[src/rtl/dense_pkg.sv]
// Shared definitions for the dense lane engine: FSM state encoding and default geometry.
package dense_pkg;

    typedef enum logic [2:0] {
        ST_IDLE  = 3'd0,
        ST_FETCH = 3'd1,
        ST_DRAIN = 3'd2,
        ST_POST  = 3'd3,
        ST_DONE  = 3'd4
    } state_t;

    localparam int NCH_DEF = 16;
    localparam int AW_DEF  = 4;
    localparam int DW_DEF  = 8;

endpackage

[src/rtl/dense_lane_engine_if.sv]
// Bus bundle between the dense lane engine (slave) and its controller/memories (master).
interface dense_lane_engine_if
    import dense_pkg::*;
#(
    parameter int NCH = NCH_DEF,
    parameter int AW  = AW_DEF,
    parameter int DW  = DW_DEF
);

    logic                start;
    logic [NCH*AW-1:0]   w_raddr;
    logic [NCH*DW-1:0]   w_rdata;
    logic [AW-1:0]       x_raddr;
    logic [DW-1:0]       x_rdata;
    logic [NCH*DW-1:0]   y_data;
    logic                busy;
    logic                finish;

    modport master (
        output start, w_rdata, x_rdata,
        input  w_raddr, x_raddr, y_data, busy, finish
    );

    modport slave (
        input  start, w_rdata, x_rdata,
        output w_raddr, x_raddr, y_data, busy, finish
    );

endinterface

[src/rtl/mac_lane.sv]
// One output channel: full-precision multiply-accumulate, then shift, optional ReLU and saturation.
module mac_lane #(
    parameter int DW    = 8,
    parameter int ACCW  = 20,
    parameter int SHIFT = 0,
    parameter int RELU  = 1
) (
    input  logic                 clk,
    input  logic                 xrst,
    input  logic                 clr,
    input  logic                 en,
    input  logic                 post,
    input  logic signed [DW-1:0] w,
    input  logic signed [DW-1:0] x,
    output logic signed [DW-1:0] y
);

    localparam logic signed [ACCW-1:0] MAXV = ACCW'((2 ** (DW - 1)) - 1);
    localparam logic signed [ACCW-1:0] MINV = ~MAXV;

    logic signed [2*DW-1:0] mul_s;
    logic signed [ACCW-1:0] prod_s;
    logic signed [ACCW-1:0] shifted_s;
    logic signed [DW-1:0]   sat_s;
    logic signed [ACCW-1:0] acc_r;

    // Product widened before accumulation; post-processing of the current accumulator.
    always_comb begin
        mul_s     = w * x;
        prod_s    = ACCW'(mul_s);
        shifted_s = acc_r >>> SHIFT;
        if ((RELU != 0) && shifted_s[ACCW-1]) begin
            sat_s = '0;
        end else if (shifted_s > MAXV) begin
            sat_s = MAXV[DW-1:0];
        end else if (shifted_s < MINV) begin
            sat_s = MINV[DW-1:0];
        end else begin
            sat_s = shifted_s[DW-1:0];
        end
    end

    // Accumulator and result register.
    always_ff @(posedge clk) begin
        if (xrst) begin
            acc_r <= '0;
            y     <= '0;
        end else begin
            if (clr) begin
                acc_r <= '0;
            end else if (en) begin
                acc_r <= acc_r + prod_s;
            end
            if (post) begin
                y <= sat_s;
            end
        end
    end

endmodule

[src/rtl/dense_lane_engine.sv]
// Dense layer engine: one shared index drives NCH weight memories and the input memory;
// each lane accumulates its dot product and publishes a saturated result once per pass.
module dense_lane_engine
    import dense_pkg::*;
#(
    parameter int NCH   = NCH_DEF,
    parameter int AW    = AW_DEF,
    parameter int DEPTH = 16,
    parameter int DW    = DW_DEF,
    parameter int ACCW  = 2 * DW + AW,
    parameter int SHIFT = 0,
    parameter int RELU  = 1
) (
    input  logic             clk,
    input  logic             xrst,
    dense_lane_engine_if.slave bus
);

    localparam logic [AW-1:0] LAST_IDX = AW'(DEPTH - 1);

    state_t            state_r;
    logic [AW-1:0]     idx_r;
    logic              busy_r;
    logic              finish_r;
    logic              acc_en_r;
    logic              clr_s;
    logic              post_s;
    logic [NCH*DW-1:0] y_s;

    assign clr_s  = (state_r == ST_IDLE) && bus.start;
    assign post_s = (state_r == ST_POST);

    // Pass sequencer; memory data lags the index by one cycle, hence the delayed accumulate enable.
    always_ff @(posedge clk) begin
        if (xrst) begin
            state_r  <= ST_IDLE;
            idx_r    <= '0;
            busy_r   <= 1'b0;
            finish_r <= 1'b0;
            acc_en_r <= 1'b0;
        end else begin
            acc_en_r <= (state_r == ST_FETCH);
            case (state_r)
                ST_IDLE: begin
                    finish_r <= 1'b0;
                    if (bus.start) begin
                        state_r <= ST_FETCH;
                        busy_r  <= 1'b1;
                        idx_r   <= '0;
                    end
                end
                ST_FETCH: begin
                    if (idx_r == LAST_IDX) begin
                        state_r <= ST_DRAIN;
                        idx_r   <= '0;
                    end else begin
                        idx_r <= idx_r + AW'(1);
                    end
                end
                ST_DRAIN: state_r <= ST_POST;
                ST_POST: begin
                    state_r  <= ST_DONE;
                    finish_r <= 1'b1;
                end
                ST_DONE: begin
                    state_r  <= ST_IDLE;
                    finish_r <= 1'b0;
                    busy_r   <= 1'b0;
                end
                default: begin
                    state_r  <= ST_IDLE;
                    idx_r    <= '0;
                    busy_r   <= 1'b0;
                    finish_r <= 1'b0;
                end
            endcase
        end
    end

    // Index is held at zero outside the fetch phase, so it doubles as the address outputs.
    assign bus.w_raddr = {NCH{idx_r}};
    assign bus.x_raddr = idx_r;
    assign bus.busy    = busy_r;
    assign bus.finish  = finish_r;
    assign bus.y_data  = y_s;

    for (genvar c = 0; c < NCH; c++) begin : g_lane
        mac_lane #(
            .DW    (DW),
            .ACCW  (ACCW),
            .SHIFT (SHIFT),
            .RELU  (RELU)
        ) u_lane (
            .clk  (clk),
            .xrst (xrst),
            .clr  (clr_s),
            .en   (acc_en_r),
            .post (post_s),
            .w    (bus.w_rdata[c*DW +: DW]),
            .x    (bus.x_rdata),
            .y    (y_s[c*DW +: DW])
        );
    end

endmodule

[src/flat_wrapper.sv]
// flat-port wrapper written by rule: the top's interface ports become plain ports
module dense_lane_engine_flat import dense_pkg::*;
#(
    parameter int NCH   = NCH_DEF,
    parameter int AW    = AW_DEF,
    parameter int DEPTH = 16,
    parameter int DW    = DW_DEF,
    parameter int ACCW  = 2 * DW + AW,
    parameter int SHIFT = 0,
    parameter int RELU  = 1
)
  (clk, xrst, bus_start, bus_w_rdata, bus_x_rdata, bus_w_raddr, bus_x_raddr, bus_y_data, bus_busy, bus_finish);
  dense_lane_engine_if #(.NCH(NCH), .AW(AW), .DW(DW)) bus_i ();
  input  logic clk;
  input  logic xrst;
  input wire logic [$bits(bus_i.start)-1:0] bus_start;
  input wire logic [$bits(bus_i.w_rdata)-1:0] bus_w_rdata;
  input wire logic [$bits(bus_i.x_rdata)-1:0] bus_x_rdata;
  output wire logic [$bits(bus_i.w_raddr)-1:0] bus_w_raddr;
  output wire logic [$bits(bus_i.x_raddr)-1:0] bus_x_raddr;
  output wire logic [$bits(bus_i.y_data)-1:0] bus_y_data;
  output wire logic [$bits(bus_i.busy)-1:0] bus_busy;
  output wire logic [$bits(bus_i.finish)-1:0] bus_finish;
  assign bus_i.start = bus_start;
  assign bus_i.w_rdata = bus_w_rdata;
  assign bus_i.x_rdata = bus_x_rdata;
  assign bus_w_raddr = bus_i.w_raddr;
  assign bus_x_raddr = bus_i.x_raddr;
  assign bus_y_data = bus_i.y_data;
  assign bus_busy = bus_i.busy;
  assign bus_finish = bus_i.finish;
  dense_lane_engine #(.NCH(NCH), .AW(AW), .DEPTH(DEPTH), .DW(DW), .ACCW(ACCW), .SHIFT(SHIFT), .RELU(RELU)) u_core (.clk(clk), .xrst(xrst), .bus(bus_i));
endmodule
[config.mk]
export PLATFORM = ihp-sg13g2
export DESIGN_NAME = dense_lane_engine_flat
export DESIGN_NICKNAME = d
export VERILOG_FILES = /design/src/rtl/dense_pkg.sv /design/src/rtl/dense_lane_engine_if.sv /design/src/rtl/mac_lane.sv /design/src/rtl/dense_lane_engine.sv /design/src/flat_wrapper.sv
export SDC_FILE = /design/constraint.sdc
export NUM_CORES = 2
export LEC_CHECK = 0
export BUFFER_PORTS_ARGS = -buffer_cell sg13g2_buf_4
export CELL_PAD_IN_SITES_DETAIL_PLACEMENT = 0
export CELL_PAD_IN_SITES_GLOBAL_PLACEMENT = 1
export CORE_UTILIZATION = 34
export CTS_CLUSTER_DIAMETER = 30
export CTS_CLUSTER_SIZE = 4
export DETAILED_ROUTE_END_ITERATION = 8
export PLACE_DENSITY = 0.7
export SLEW_MARGIN = 20
export SYNTH_ARGS = -nofsm -noshare
export SYNTH_HDL_FRONTEND = slang
export SYNTH_SLANG_ARGS = --single-unit
[constraint.sdc]
create_clock -name clk -period 3.8 [get_ports clk]
set_input_delay 0.57 -clock clk [delete_from_list [all_inputs] [get_ports clk]]
set_output_delay 0.57 -clock clk [all_outputs]
set_load 0.05 [all_outputs]
[ihp-sg13g2_excerpts/config.mk]
# Excerpt of ihp-sg13g2/config.mk
# The design's config.mk overrides what is set with ?=.
export DONT_USE_CELLS += \
sg13g2_lgcp_1 \
sg13g2_sighold \
sg13g2_slgcp_1 \
sg13g2_dfrbp_2
export IO_PLACER_V ?= Metal2
export IO_PLACER_H ?= Metal3
export CORE_MARGIN ?= 17.5
export PLACE_DENSITY ?= 0.65
export MIN_ROUTING_LAYER    ?= Metal2
export MAX_ROUTING_LAYER    ?= Metal5
[ihp-sg13g2_excerpts/tech.lef]
# Excerpt of ihp-sg13g2/lef/sg13g2_tech.lef
LAYER Metal1
  TYPE ROUTING ;
  DIRECTION HORIZONTAL ;
  PITCH 0.42 ;
  WIDTH 0.16 ;
END Metal1
LAYER Metal2
  TYPE ROUTING ;
  DIRECTION VERTICAL ;
  PITCH 0.48 ;
  WIDTH 0.20 ;
END Metal2
LAYER Metal3
  TYPE ROUTING ;
  DIRECTION HORIZONTAL ;
  PITCH 0.42 ;
  WIDTH 0.20 ;
END Metal3
LAYER Metal4
  TYPE ROUTING ;
  DIRECTION VERTICAL ;
  PITCH 0.48 ;
  WIDTH 0.20 ;
END Metal4
LAYER Metal5
  TYPE ROUTING ;
  DIRECTION HORIZONTAL ;
  PITCH 0.42 ;
  WIDTH 0.20 ;
END Metal5
# Excerpt of ihp-sg13g2/lef/sg13g2_stdcell.lef
SITE CoreSite
  CLASS CORE ;
  SIZE 0.48 BY 3.78 ;
END CoreSite
[ihp-sg13g2_excerpts/setRC.tcl]
# Excerpt of ihp-sg13g2/setRC.tcl
# kohm/um and pF/um, for estimates until the routed wires are extracted.
set_layer_rc -layer Metal2 -resistance 2.53519E-03 -capacitance 1.69121E-04
set_layer_rc -layer Metal3 -resistance 1.54329E-03 -capacitance 1.82832E-04
set_layer_rc -layer Metal4 -resistance 6.31424E-04 -capacitance 1.66454E-04
set_layer_rc -layer Metal5 -resistance 6.84051E-04 -capacitance 8.57431E-05
set_wire_rc -signal -resistance 2.07259E-03 -capacitance 1.73072E-04
set_wire_rc -clock -resistance 2.48603E-03 -capacitance 1.44812E-04
[ihp-sg13g2_excerpts/cells.lib]
/* An excerpt, not the whole library; the values are those that the flow read. It holds, for a
   selection of cell families, the type with the most total area after synthesis. Some cells of the
   worst setup path after synthesis are included. Delay tables are given for some arcs of that path,
   cut to the rows and columns near its slews and loads. Of an arc's conditions, only those that set
   its delay on the path are kept. Further tables are examples, with their first few index points
   only. Everything else is left out. */
/* ihp-sg13g2/lib/sg13g2_stdcell_typ_1p20V_25C.lib */
library (sg13g2_stdcell_typ_1p20V_25C) {
  delay_model : table_lookup;
  capacitive_load_unit (1,pf);
  leakage_power_unit : "1pW";
  time_unit : "1ns";
  voltage_unit : "1V";
  input_threshold_pct_fall : 50;
  input_threshold_pct_rise : 50;
  nom_temperature : 25;
  nom_voltage : 1.2;
  output_threshold_pct_fall : 50;
  output_threshold_pct_rise : 50;
  slew_lower_threshold_pct_fall : 20;
  slew_lower_threshold_pct_rise : 20;
  slew_upper_threshold_pct_fall : 80;
  slew_upper_threshold_pct_rise : 80;
  operating_conditions (sg13g2_stdcell_typ_1p20V_25C) {
    process : 1;
    temperature : 25;
    voltage : 1.2;
  }
  power_lut_template (POWER_7x7ds1) {
    variable_1 : input_transition_time;
    variable_2 : total_output_net_capacitance;
  }
  lu_table_template (TIMING_DELAY_7x7ds1) {
    variable_1 : input_net_transition;
    variable_2 : total_output_net_capacitance;
  }
  power_lut_template (passive_POWER_7x1ds1) {
    variable_1 : input_transition_time;
  }
  cell (sg13g2_a21o_1) {
    area : 12.7008;
    pin (X) {
      direction : "output";
      function : "((A1*A2)+B1)";
      timing () {
        related_pin : "A2";
        timing_sense : positive_unate;
        timing_type : combinational;
        when : "!B1";
        cell_fall (TIMING_DELAY_7x7ds1) {
          index_1 ("0.0186, 0.0966, 0.174");
          index_2 ("0.001, 0.0234, 0.039");
          values ( \
            "0.100553, 0.165033, 0.201213", \
            "0.131804, 0.196942, 0.23306", \
            "0.153553, 0.220067, 0.256482" \
          );
        }
      }
    }
    pin (A1) {
      direction : "input";
      capacitance : 0.00271758;
    }
    pin (A2) {
      direction : "input";
      capacitance : 0.00280734;
    }
    pin (B1) {
      direction : "input";
      capacitance : 0.00263163;
    }
  }
  cell (sg13g2_and2_1) {
    area : 9.072;
    pin (X) {
      direction : "output";
      function : "(A*B)";
      timing () {
        related_pin : "B";
        timing_sense : positive_unate;
        timing_type : combinational;
        cell_rise (TIMING_DELAY_7x7ds1) {
          index_1 ("0.0186, 0.0966, 0.174");
          index_2 ("0.001, 0.0234");
          values ( \
            "0.0708644, 0.139707", \
            "0.101782, 0.171414", \
            "0.12286, 0.19369" \
          );
        }
      }
    }
    pin (A) {
      direction : "input";
      capacitance : 0.00254256;
    }
    pin (B) {
      direction : "input";
      capacitance : 0.00253612;
    }
  }
  cell (sg13g2_buf_4) {
    area : 14.5152;
    pin (X) {
      direction : "output";
      function : "A";
      timing () {
        related_pin : "A";
        timing_sense : positive_unate;
        timing_type : combinational;
        cell_rise (TIMING_DELAY_7x7ds1) {
          index_1 ("0.0186, 0.0966");
          index_2 ("0.001, 0.0936");
          values ( \
            "0.0708627, 0.146472", \
            "0.112562, 0.189354" \
          );
        }
      }
    }
    pin (A) {
      direction : "input";
      capacitance : 0.00370215;
    }
  }
  cell (sg13g2_dfrbpq_1) {
    area : 48.9888;
    cell_leakage_power : 510.516;
    pin (Q) {
      direction : "output";
      function : "IQ";
    }
    pin (CLK) {
      direction : "input";
      capacitance : 0.00276968;
      internal_power () {
        rise_power (passive_POWER_7x1ds1) {
          index_1 ("0.0186, 0.0966");
          values ( \
            "0.0110468, 0.0106605" \
          );
        }
      }
    }
    pin (D) {
      direction : "input";
      capacitance : 0.00141962;
    }
    pin (RESET_B) {
      direction : "input";
      capacitance : 0.00508666;
    }
    ff (IQ,IQN) {
      clear : "RESET_B'";
      clocked_on : "CLK";
      next_state : "D";
    }
  }
  cell (sg13g2_o21ai_1) {
    area : 9.072;
    cell_leakage_power : 126.64;
    pin (Y) {
      direction : "output";
      function : "!((A1+A2)*B1)";
    }
    pin (A1) {
      direction : "input";
      capacitance : 0.00337155;
    }
    pin (A2) {
      direction : "input";
      capacitance : 0.0033406;
    }
    pin (B1) {
      direction : "input";
      capacitance : 0.00320963;
    }
  }
  cell (sg13g2_xnor2_1) {
    area : 14.5152;
    cell_leakage_power : 194.767;
    pin (Y) {
      direction : "output";
      function : "!(A^B)";
      timing () {
        related_pin : "B";
        timing_sense : positive_unate;
        timing_type : combinational;
        when : "A";
        cell_rise (TIMING_DELAY_7x7ds1) {
          index_1 ("0.0186, 0.0966");
          index_2 ("0.001, 0.0234, 0.039");
          values ( \
            "0.0680719, 0.134896, 0.177704", \
            "0.100331, 0.168662, 0.211868" \
          );
        }
      }
      timing () {
        related_pin : "B";
        timing_sense : non_unate;
        timing_type : combinational;
        cell_rise (TIMING_DELAY_7x7ds1) {
          index_1 ("0.0186, 0.0966, 0.174");
          index_2 ("0.001, 0.0234");
          values ( \
            "0.04714, 0.18021", \
            "0.0754391, 0.216223", \
            "0.0931871, 0.250497" \
          );
        }
      }
      internal_power () {
        related_pin : "B";
        rise_power (POWER_7x7ds1) {
          index_1 ("0.0186, 0.0966");
          index_2 ("0.001, 0.0234, 0.039");
          values ( \
            "0.00795466, 0.0079216, 0.00774113", \
            "0.00761747, 0.00777512, 0.00773681" \
          );
        }
      }
    }
    pin (A) {
      direction : "input";
      capacitance : 0.00562179;
    }
    pin (B) {
      direction : "input";
      capacitance : 0.00508831;
    }
  }
}
# [Word-level counts from Yosys, hierarchy flattened]
# Cells that the tools add are included.
[totals] ramBits=0 out_inout_bits=198 ff_bits=458 rom_bits=0 input_bits=139 wordCells=177 latchBits=0 n_memories=0
[op_classes] magnitude_cmp=32 n_mul=16 bitwise=2 n_eq_ne=7 n_reduce_logical=9 addsub=17 shifts=0 div=0 n_mux=57
[ops] cell="8-bit two-way mux" count=48
[ops] cell="20-bit by 16-bit adder with 20-bit output" count=16
[ops] cell="20-bit by 8-bit greater-than comparator with 1-bit output, second input constant" count=16
[ops] cell="20-bit by 8-bit less-than comparator with 1-bit output, second input constant" count=16
[ops] cell="8-bit by 8-bit multiplier with 16-bit output" count=16
[ops] cell="3-bit one-hot mux with 4 select lines" count=1
[ops] cell="4-bit one-hot mux with 3 select lines" count=1
[ops] cell="4-bit two-way mux" count=2
[ops] cell="3-bit by 2-bit == test with 1-bit output, second input constant" count=2
[ops] cell="3-bit two-way mux" count=2
[ops] cell="2-bit AND reduction" count=3
[ops] cell="3-bit OR reduction" count=2
[ops] cell="4-bit by 1-bit adder with 4-bit output, second input constant" count=1
[ops] cell="4-bit == test, second input constant" count=1
[ops] cell="2-bit inequality test, second input constant" count=2
[ops] cell="1-bit one-hot mux with 2 select lines" count=2
[ops] cell="2-bit OR reduction" count=2
[ops] cell="3-bit by 1-bit == test with 1-bit output, second input constant" count=1
[ops] cell="3-bit == test, second input constant" count=1
[ops] cell="3-bit zero test" count=1
[ops] cell="1-bit NOT" count=2
[ops] cell="1-bit logical AND" count=1
[ops] cell="1-bit two-way mux" count=1

# [Logic depth before layout (Yosys ltp)]
[logic_depth] depth_word=4 ltp_mapped=36

# [By module]
# From an unflattened synthesis, not the netlist that was laid out.
[hier_totals] hier_cells=15322 area_unflattened_um2=170593.6
[modules_own_cells] mod="mac_lane at u_core.g_lane[0].u_lane ..." cells_each=946 instances=15 area_each_um2=10529.8
[modules_own_cells] mod="mac_lane at u_core.g_lane[9].u_lane" cells_each=1012 instances=1 area_each_um2=11300.9
[modules_own_cells] mod="dense_lane_engine" cells_each=120 instances=1 area_each_um2=1346.3

# [Worst setup path before layout]
# OpenSTA, ideal clock, no wires.
[synth_timing] path_kind="input-to-reg" startpoint="in bus_x_rdata[0]" endpoint="reg u_core.g_lane[7].u_lane.acc_r[19]" arrival_time_ns=3.975 required_ns=3.677 setup_time_ns=0.123 slack_ns=-0.298 cell_stages=34 cell_sequence="buf_8 > xor2_1 > buf_8 > and2_1 > buf_2 > xnor2_1 > xnor2_1 > or3_1 > buf_4 > a21o_2 > buf_8 > a21o_1 > a221oi_1 > buf_4 > nor4_2 > nor4_1 > nor4_2 > nand4_1 > nand3_1 > buf_8 > o21ai_1 > a221oi_1 > o21ai_1 > buf_4 > and2_1 > buf_4 > a21o_1 > a21o_1 > a22oi_1 > o21ai_1 > xnor2_1 > nand2_2 > xor2_1 > nor2_1"
[synth_via] elab_chain_cells=2
[synth_rtl] item="from (decl)" line="flat_wrapper.sv:18" source="input wire logic [$bits(bus_i.x_rdata)-1:0] bus_x_rdata;"
[synth_rtl] item="8-bit by 8-bit multiplier with 16-bit output" line="mac_lane.sv:29" source="mul_s = w * x;"
[synth_rtl] item="20-bit by 16-bit adder with 20-bit output" line="mac_lane.sv:52" source="acc_r <= acc_r + prod_s;"
[synth_rtl] item="to (signal assigned)" line="mac_lane.sv:52"
[synth_rtl] item="to (decl)" line="mac_lane.sv:25" source="logic signed [ACCW-1:0] acc_r;"
# No other way between the ends.
# A chain may end at the register's enable or synchronous reset.

# [Worst setup path in the final report]
[layout_timing] startpoint="in bus_x_rdata[1]" endpoint="reg u_core.g_lane[7].u_lane.acc_r[18]"
# Same word-level chain as after synthesis.

# [The excerpt's cells in the synthesized netlist]
[synth_cell_usage] cell="xnor2_1" count=2075 area_um2=30119.0
[synth_cell_usage] cell="dfrbpq_1" count=442 area_um2=21653.0
[synth_cell_usage] cell="o21ai_1" count=1555 area_um2=14107.0
[synth_cell_usage] cell="and2_1" count=351 area_um2=3184.3
[synth_cell_usage] cell="a21o_1" count=241 area_um2=3060.9
[synth_cell_usage] cell="buf_4" count=133 area_um2=1930.5
[synth_cell_usage] cell="other types (40)" count=10583 area_um2=96175.1
[synth_cell_usage] cell="all cells" count=15380 area_um2=170229.8

# [Slew, load and delay along the worst setup path after synthesis]
# OpenSTA, ideal clock, no wires.
[synth_path_start] path_kind="input-to-reg" port_arrival_ns=0.5700
[synth_path_arcs] cell="buf_8" pins="A->X" edge_in_out="rise->rise" input_transition_ns=0.0000 fanout=9 load_pF=0.0724 arc_delay_ns=0.0747 out_arrival_ns=0.6447
[synth_path_arcs] cell="xor2_1" pins="A->X" edge_in_out="rise->rise" input_transition_ns=0.0483 fanout=1 load_pF=0.0087 arc_delay_ns=0.1318 out_arrival_ns=0.7765
[synth_path_arcs] cell="buf_8" pins="A->X" edge_in_out="rise->rise" input_transition_ns=0.1010 fanout=4 load_pF=0.0256 arc_delay_ns=0.1049 out_arrival_ns=0.8814
[synth_path_arcs] cell="and2_1" pins="B->X" edge_in_out="rise->rise" input_transition_ns=0.0299 fanout=1 load_pF=0.0027 arc_delay_ns=0.0805 out_arrival_ns=0.9618
[synth_path_arcs] cell="buf_2" pins="A->X" edge_in_out="rise->rise" input_transition_ns=0.0259 fanout=2 load_pF=0.0074 arc_delay_ns=0.0694 out_arrival_ns=1.0312
[synth_path_arcs] cell="xnor2_1" pins="B->Y" edge_in_out="rise->rise" input_transition_ns=0.0277 fanout=3 load_pF=0.0116 arc_delay_ns=0.1138 out_arrival_ns=1.1450
[synth_path_arcs] cell="xnor2_1" pins="A->Y" edge_in_out="rise->fall" input_transition_ns=0.1280 fanout=4 load_pF=0.0113 arc_delay_ns=0.1348 out_arrival_ns=1.2798
[synth_path_arcs] cell="or3_1" pins="A->X" edge_in_out="fall->fall" input_transition_ns=0.0933 fanout=1 load_pF=0.0036 arc_delay_ns=0.1674 out_arrival_ns=1.4472
[synth_path_arcs] cell="buf_4" pins="A->X" edge_in_out="fall->fall" input_transition_ns=0.0361 fanout=4 load_pF=0.0142 arc_delay_ns=0.0800 out_arrival_ns=1.5272
[synth_path_arcs] cell="a21o_2" pins="A2->X" edge_in_out="fall->fall" input_transition_ns=0.0266 fanout=1 load_pF=0.0084 arc_delay_ns=0.1415 out_arrival_ns=1.6688
[synth_path_arcs] cell="buf_8" pins="A->X" edge_in_out="fall->fall" input_transition_ns=0.0392 fanout=5 load_pF=0.0144 arc_delay_ns=0.0776 out_arrival_ns=1.7463
[synth_path_arcs] cell="a21o_1" pins="A2->X" edge_in_out="fall->fall" input_transition_ns=0.0218 fanout=1 load_pF=0.0030 arc_delay_ns=0.1074 out_arrival_ns=1.8538
[synth_path_arcs] cell="(+10 left out)"
[synth_path_arcs] cell="o21ai_1" pins="A2->Y" edge_in_out="fall->rise" input_transition_ns=0.0886 fanout=1 load_pF=0.0039 arc_delay_ns=0.1058 out_arrival_ns=2.9933
[synth_path_arcs] cell="buf_4" pins="A->X" edge_in_out="rise->rise" input_transition_ns=0.0841 fanout=6 load_pF=0.0193 arc_delay_ns=0.1210 out_arrival_ns=3.1143
[synth_path_arcs] cell="and2_1" pins="B->X" edge_in_out="rise->rise" input_transition_ns=0.0389 fanout=1 load_pF=0.0039 arc_delay_ns=0.0877 out_arrival_ns=3.2021
[synth_path_arcs] cell="buf_4" pins="A->X" edge_in_out="rise->rise" input_transition_ns=0.0319 fanout=4 load_pF=0.0120 arc_delay_ns=0.0870 out_arrival_ns=3.2891
[synth_path_arcs] cell="a21o_1" pins="A1->X" edge_in_out="rise->rise" input_transition_ns=0.0302 fanout=1 load_pF=0.0028 arc_delay_ns=0.0919 out_arrival_ns=3.3810
[synth_path_arcs] cell="a21o_1" pins="A2->X" edge_in_out="rise->rise" input_transition_ns=0.0284 fanout=2 load_pF=0.0089 arc_delay_ns=0.1136 out_arrival_ns=3.4946
[synth_path_arcs] cell="a22oi_1" pins="B1->Y" edge_in_out="rise->fall" input_transition_ns=0.0522 fanout=1 load_pF=0.0032 arc_delay_ns=0.0598 out_arrival_ns=3.5545
[synth_path_arcs] cell="o21ai_1" pins="A2->Y" edge_in_out="fall->rise" input_transition_ns=0.0615 fanout=1 load_pF=0.0051 arc_delay_ns=0.1043 out_arrival_ns=3.6587
[synth_path_arcs] cell="xnor2_1" pins="B->Y" edge_in_out="rise->rise" input_transition_ns=0.0921 fanout=1 load_pF=0.0060 arc_delay_ns=0.1136 out_arrival_ns=3.7723
[synth_path_arcs] cell="nand2_2" pins="B->Y" edge_in_out="rise->fall" input_transition_ns=0.0893 fanout=1 load_pF=0.0050 arc_delay_ns=0.0650 out_arrival_ns=3.8373
[synth_path_arcs] cell="xor2_1" pins="B->X" edge_in_out="fall->fall" input_transition_ns=0.0351 fanout=1 load_pF=0.0028 arc_delay_ns=0.0926 out_arrival_ns=3.9299
[synth_path_arcs] cell="nor2_1" pins="B->Y" edge_in_out="fall->rise" input_transition_ns=0.0427 fanout=1 load_pF=0.0014 arc_delay_ns=0.0450 out_arrival_ns=3.9749
[synth_path_end] arrival_time_ns=3.9749 required_ns=3.6769 slack_ns=-0.2980

==> summary.txt <==
Floorplanning
  – Well Taps: 0
  – Starting Density: 34.2%
  – Placeable Area: 497000 sq um
  – Die Width: 743 um
  – Row cnt: 186
  – Die Y: 743 um
  – I/O pin total: 337
  – Die area: 551000 sq um

Critical path
  – R2R Path End: u_core.g_lane[7].u_lane.acc_r[18]
  – R2R cell count: 27
  – R2r setup slk: 0.01 ns
  – Crit Path Max Fanout: 8
  – Critical path launch point type: input pin
  – CP arrival: 4.33 ns
  – CP endpoint: u_core.g_lane[7].u_lane.acc_r[18]
  – Launching point of the worst reg2reg path: u_core.g_lane[7].u_lane.acc_r[1]
  – Crit path required time: 4.11 ns
  – CP max stage delay: 0.27 ns
  – Worst Setup End Kind: flip-flop
  – Crit path top cell by count: a221oi_1
  – Crit path kind: input pin to flip-flop
  – Worst Setup SP: bus_x_rdata[1]
  – CP max stage cell: a221oi_1

Timing
  – Max-fanout violation count: 0
  – RSZ-0062 raised after global routing: yes
  – Relative slew slack: 56.8%
  – Final max-slew violation count: 0
  – Final Hold Viols: 0
  – Worst slew pin tran: 1.08 ns
  – Post-layout min period: 4.03 ns
  – Final Setup Violations: 18
  – Minimum hold slack: 0.285 ns
  – Final worst-path cycle share: 106%
  – Worst Skew: 0.0269 ns
  – Max Freq: 248 MHz
  – Final setup margin: -0.226 ns

Pwr
  – Power per Cell Area: 217 nW/um^2
  – Total internal power: 28.8 mW
  – P_leak: 18700 nW
  – NetSw: 17.8 mW
  – Clock power share: 27.1%
  – Share of power burned in registers: 15.0%
  – Comb pwr share: 57.9%
  – Worst vdd ir: 28.2 mV
  – Sw Ratio: 38.1%

Placement
  – GP Congestion: 0.526
  – Hpwl dp: 386000 um
  – Placed cells: 19100
  – Pre-CTS setup slack: -0.857 ns
  – Port Buf Inserts: 320

Drt
  – Antenna viol nets, final: 0
  – Drt pass-1 iters: 5
  – Final wirelength: 463000 um
  – Vias/cell: 5.52
  – DR iter-0 viols: 5722
  – Post-route DRC: 0
  – DR WL/cell: 23.4 um
  – Via count: 109000

Clocking
  – Worst-skew pair later-pin latency: 0.44 ns
  – CTS Buffer Depth: 4
  – H-tree Lvls: 5
  – CTS tree: done
  – Clk slew on worst S/H paths: 0.02 ns
  – Clock sinks: 442
  – Hold Buf Count CTS: 0
  – Clock tree root driver cell: buf_16
  – TritonCTS Buffers: 234

Logic synthesis
  – Register area share after synthesis: 12.7%
  – Synth warn: 1
  – Mapped Area: 170000 sq um
  – Cell taking the most area after synthesis: xnor2_1
  – Number of synthesized register bits: 442
  – Cell count after synthesis: 15400
  – Synth area leaders: xnor2_1, dfrbpq_1, o21ai_1, nand2_1, nor2_1
  – Syn avg cell area: 11.1 sq um
  – Netlist cell types: 46
  – Post-synth top area share: 17.7%

Final layout
  – Layout cell share with drive strength beyond 1: 8.20%
  – Nets: 19800
  – Fin cells: 19800
  – Ant. Diodes: 0
  – Area Growth Syn to Fin: 26.1%

GRT
  – Global-route usage over all layers: 10.3%
  – Largest net degree at the start of global routing: 9
  – Global-route wire length before repair: 692000 um
  – Vias in the first global route: 104000
  – Congestion Overflow GR: 0
  – Initial antenna violation count: 12

Outcome
  – Failing checks: negative setup slack
  – Status: finished, violations left

Hold path
  – Worst Hold Class: flip-flop to flip-flop

Run
  – Max Cap Violations: 0
[layout by cell type (no fill, tap or decap), drive strengths merged, types with 87 or more instances in the layout]
| cell type | n |
|---|---|
| a21o | 245 |
| tiehi | 442 |
| dfrbpq | 442 |
| a22oi | 357 |
| xor2 | 591 |
| nor4 | 87 |
| nand2 | 1953 |
| nand2b | 359 |
| nor2b | 263 |
| or2 | 288 |
| xnor2 | 2075 |
| buf | 5951 |
| inv | 487 |
| a221oi | 174 |
| mux2 | 91 |
| o21ai | 1555 |
| and2 | 351 |
| nand4 | 180 |
| a21oi | 1256 |
| nor3 | 303 |
| nand3 | 288 |
| nor2 | 1829 |
[how the worst min path moves through the flow]
stage / slack, ns / depth (start not counted) / startpoint / end
final: 0.28 / 2 / u_core.bus.busy / u_core.bus.busy
after global placement: 0.28 / 2 / u_core.bus.busy / u_core.bus.busy
after global routing: 0.11 / 2 / xrst / u_core.state_r[2]
after CTS: 0.09 / 2 / xrst / u_core.state_r[2]
after floorplan: 0.29 / 2 / u_core.g_lane[12].u_lane.acc_r[19] / u_core.g_lane[12].u_lane.acc_r[19]
after detailed placement: 0.28 / 2 / u_core.bus.busy / u_core.bus.busy
[power groups by stage]
stage,Clock [mW],Combinational (mW),Sequential (mW)
detailed placement,0,25.7,7.02
global placement,0,25.4,7.02
floorplan,0,19.0,6.80
CTS,12.6,26.1,6.98
global route,13.0,29.8,7.01
finish,12.6,27.0,6.98
[area by class of cell]
type | instances | area (sq um)
clock buffer | 251 | 11100
sequential | 442 | 21700
tie | 458 | 3320
multi-input combinational | 12400 | 126000
inverter | 370 | 2020
timing repair buffer | 5700 | 49900
clock inverter | 117 | 729
fill | 32500 | 282000
[cells in the mapped netlist (all sizes together)]
cell and instances:
a21o 245, a21oi 1256, a221oi 174, a22oi 357, and2 351, and3 75, and4 15, buf 2145
dfrbpq 442, dlygate4sd2 1, inv 370, mux2 91, nand2 1953, nand2b 359, nand3 288, nand3b 37
nand4 180, nor2 1829, nor2b 263, nor3 303, nor4 87, o21ai 1555, or2 288, or3 44
or4 4, tiehi 1, tielo 1, xnor2 2075, xor2 591
[metal layers]
| metal | vias to the layer above | wire length (um) | GRT usage, % |
|---|---|---|---|
| Metal3 | 2432 | 212000 | 17.6 |
| Metal1 | 58400 | - | - |
| Metal2 | 48200 | 231000 | 23.9 |
| Metal4 | 38 | 19900 | 0.251 |
| Metal5 | - | 448 | 0.0152 |
[worst max-delay path: cells and delay by family]
kind | cells | cell delay [ns]
simple gates | 9 | 0.97
xor+xnor | 3 | 0.41
compound gates | 12 | 1.63
buf+inv | 8 | 0.73
[repair_timing]
action	CTS	global route
gates resized for setup	12	328
setup endpoints to repair	21	71
endpoints found under the hold margin	0	0
pin swaps	17	421
setup buffers	37	250
[registers in the layout, indices dropped and copies added (netlist names)]
name and cells:
u_core.acc_en_r 1, u_core.bus.finish 1, u_core.g_lane.u_lane.acc_r 320, u_core.state_r 3
u_core.bus.busy 1, u_core.bus.x_raddr 4, u_core.g_lane.u_lane.y 112
[cells by family after synthesis]
family	Yosys count	share of synthesized area, %
DFF	442	12.7
other	2	0.00853
xor gates and xnor gates	2666	22.7
muxes	91	0.971
AOI/OAI and AO/OA	3587	20.6
and+or+nand+nor	6076	29.3
buffers and inverters	2516	13.7
[through the flow]
stage                     power, mW  TNS, ns  cell area (sq um)  utilization, %
final                          46.6    -1.75             215000            43.2
after detailed placement       32.7   -47.46             199000            40.0
after floorplan                25.8    -1.18             174000               -
after CTS                      45.7   -0.102             211000            42.4
after global routing           49.8    -6.02             215000            43.2
after global placement         32.4   -34.67             199000            40.0
No activity file was read; power rests on OpenSTA's default activity.
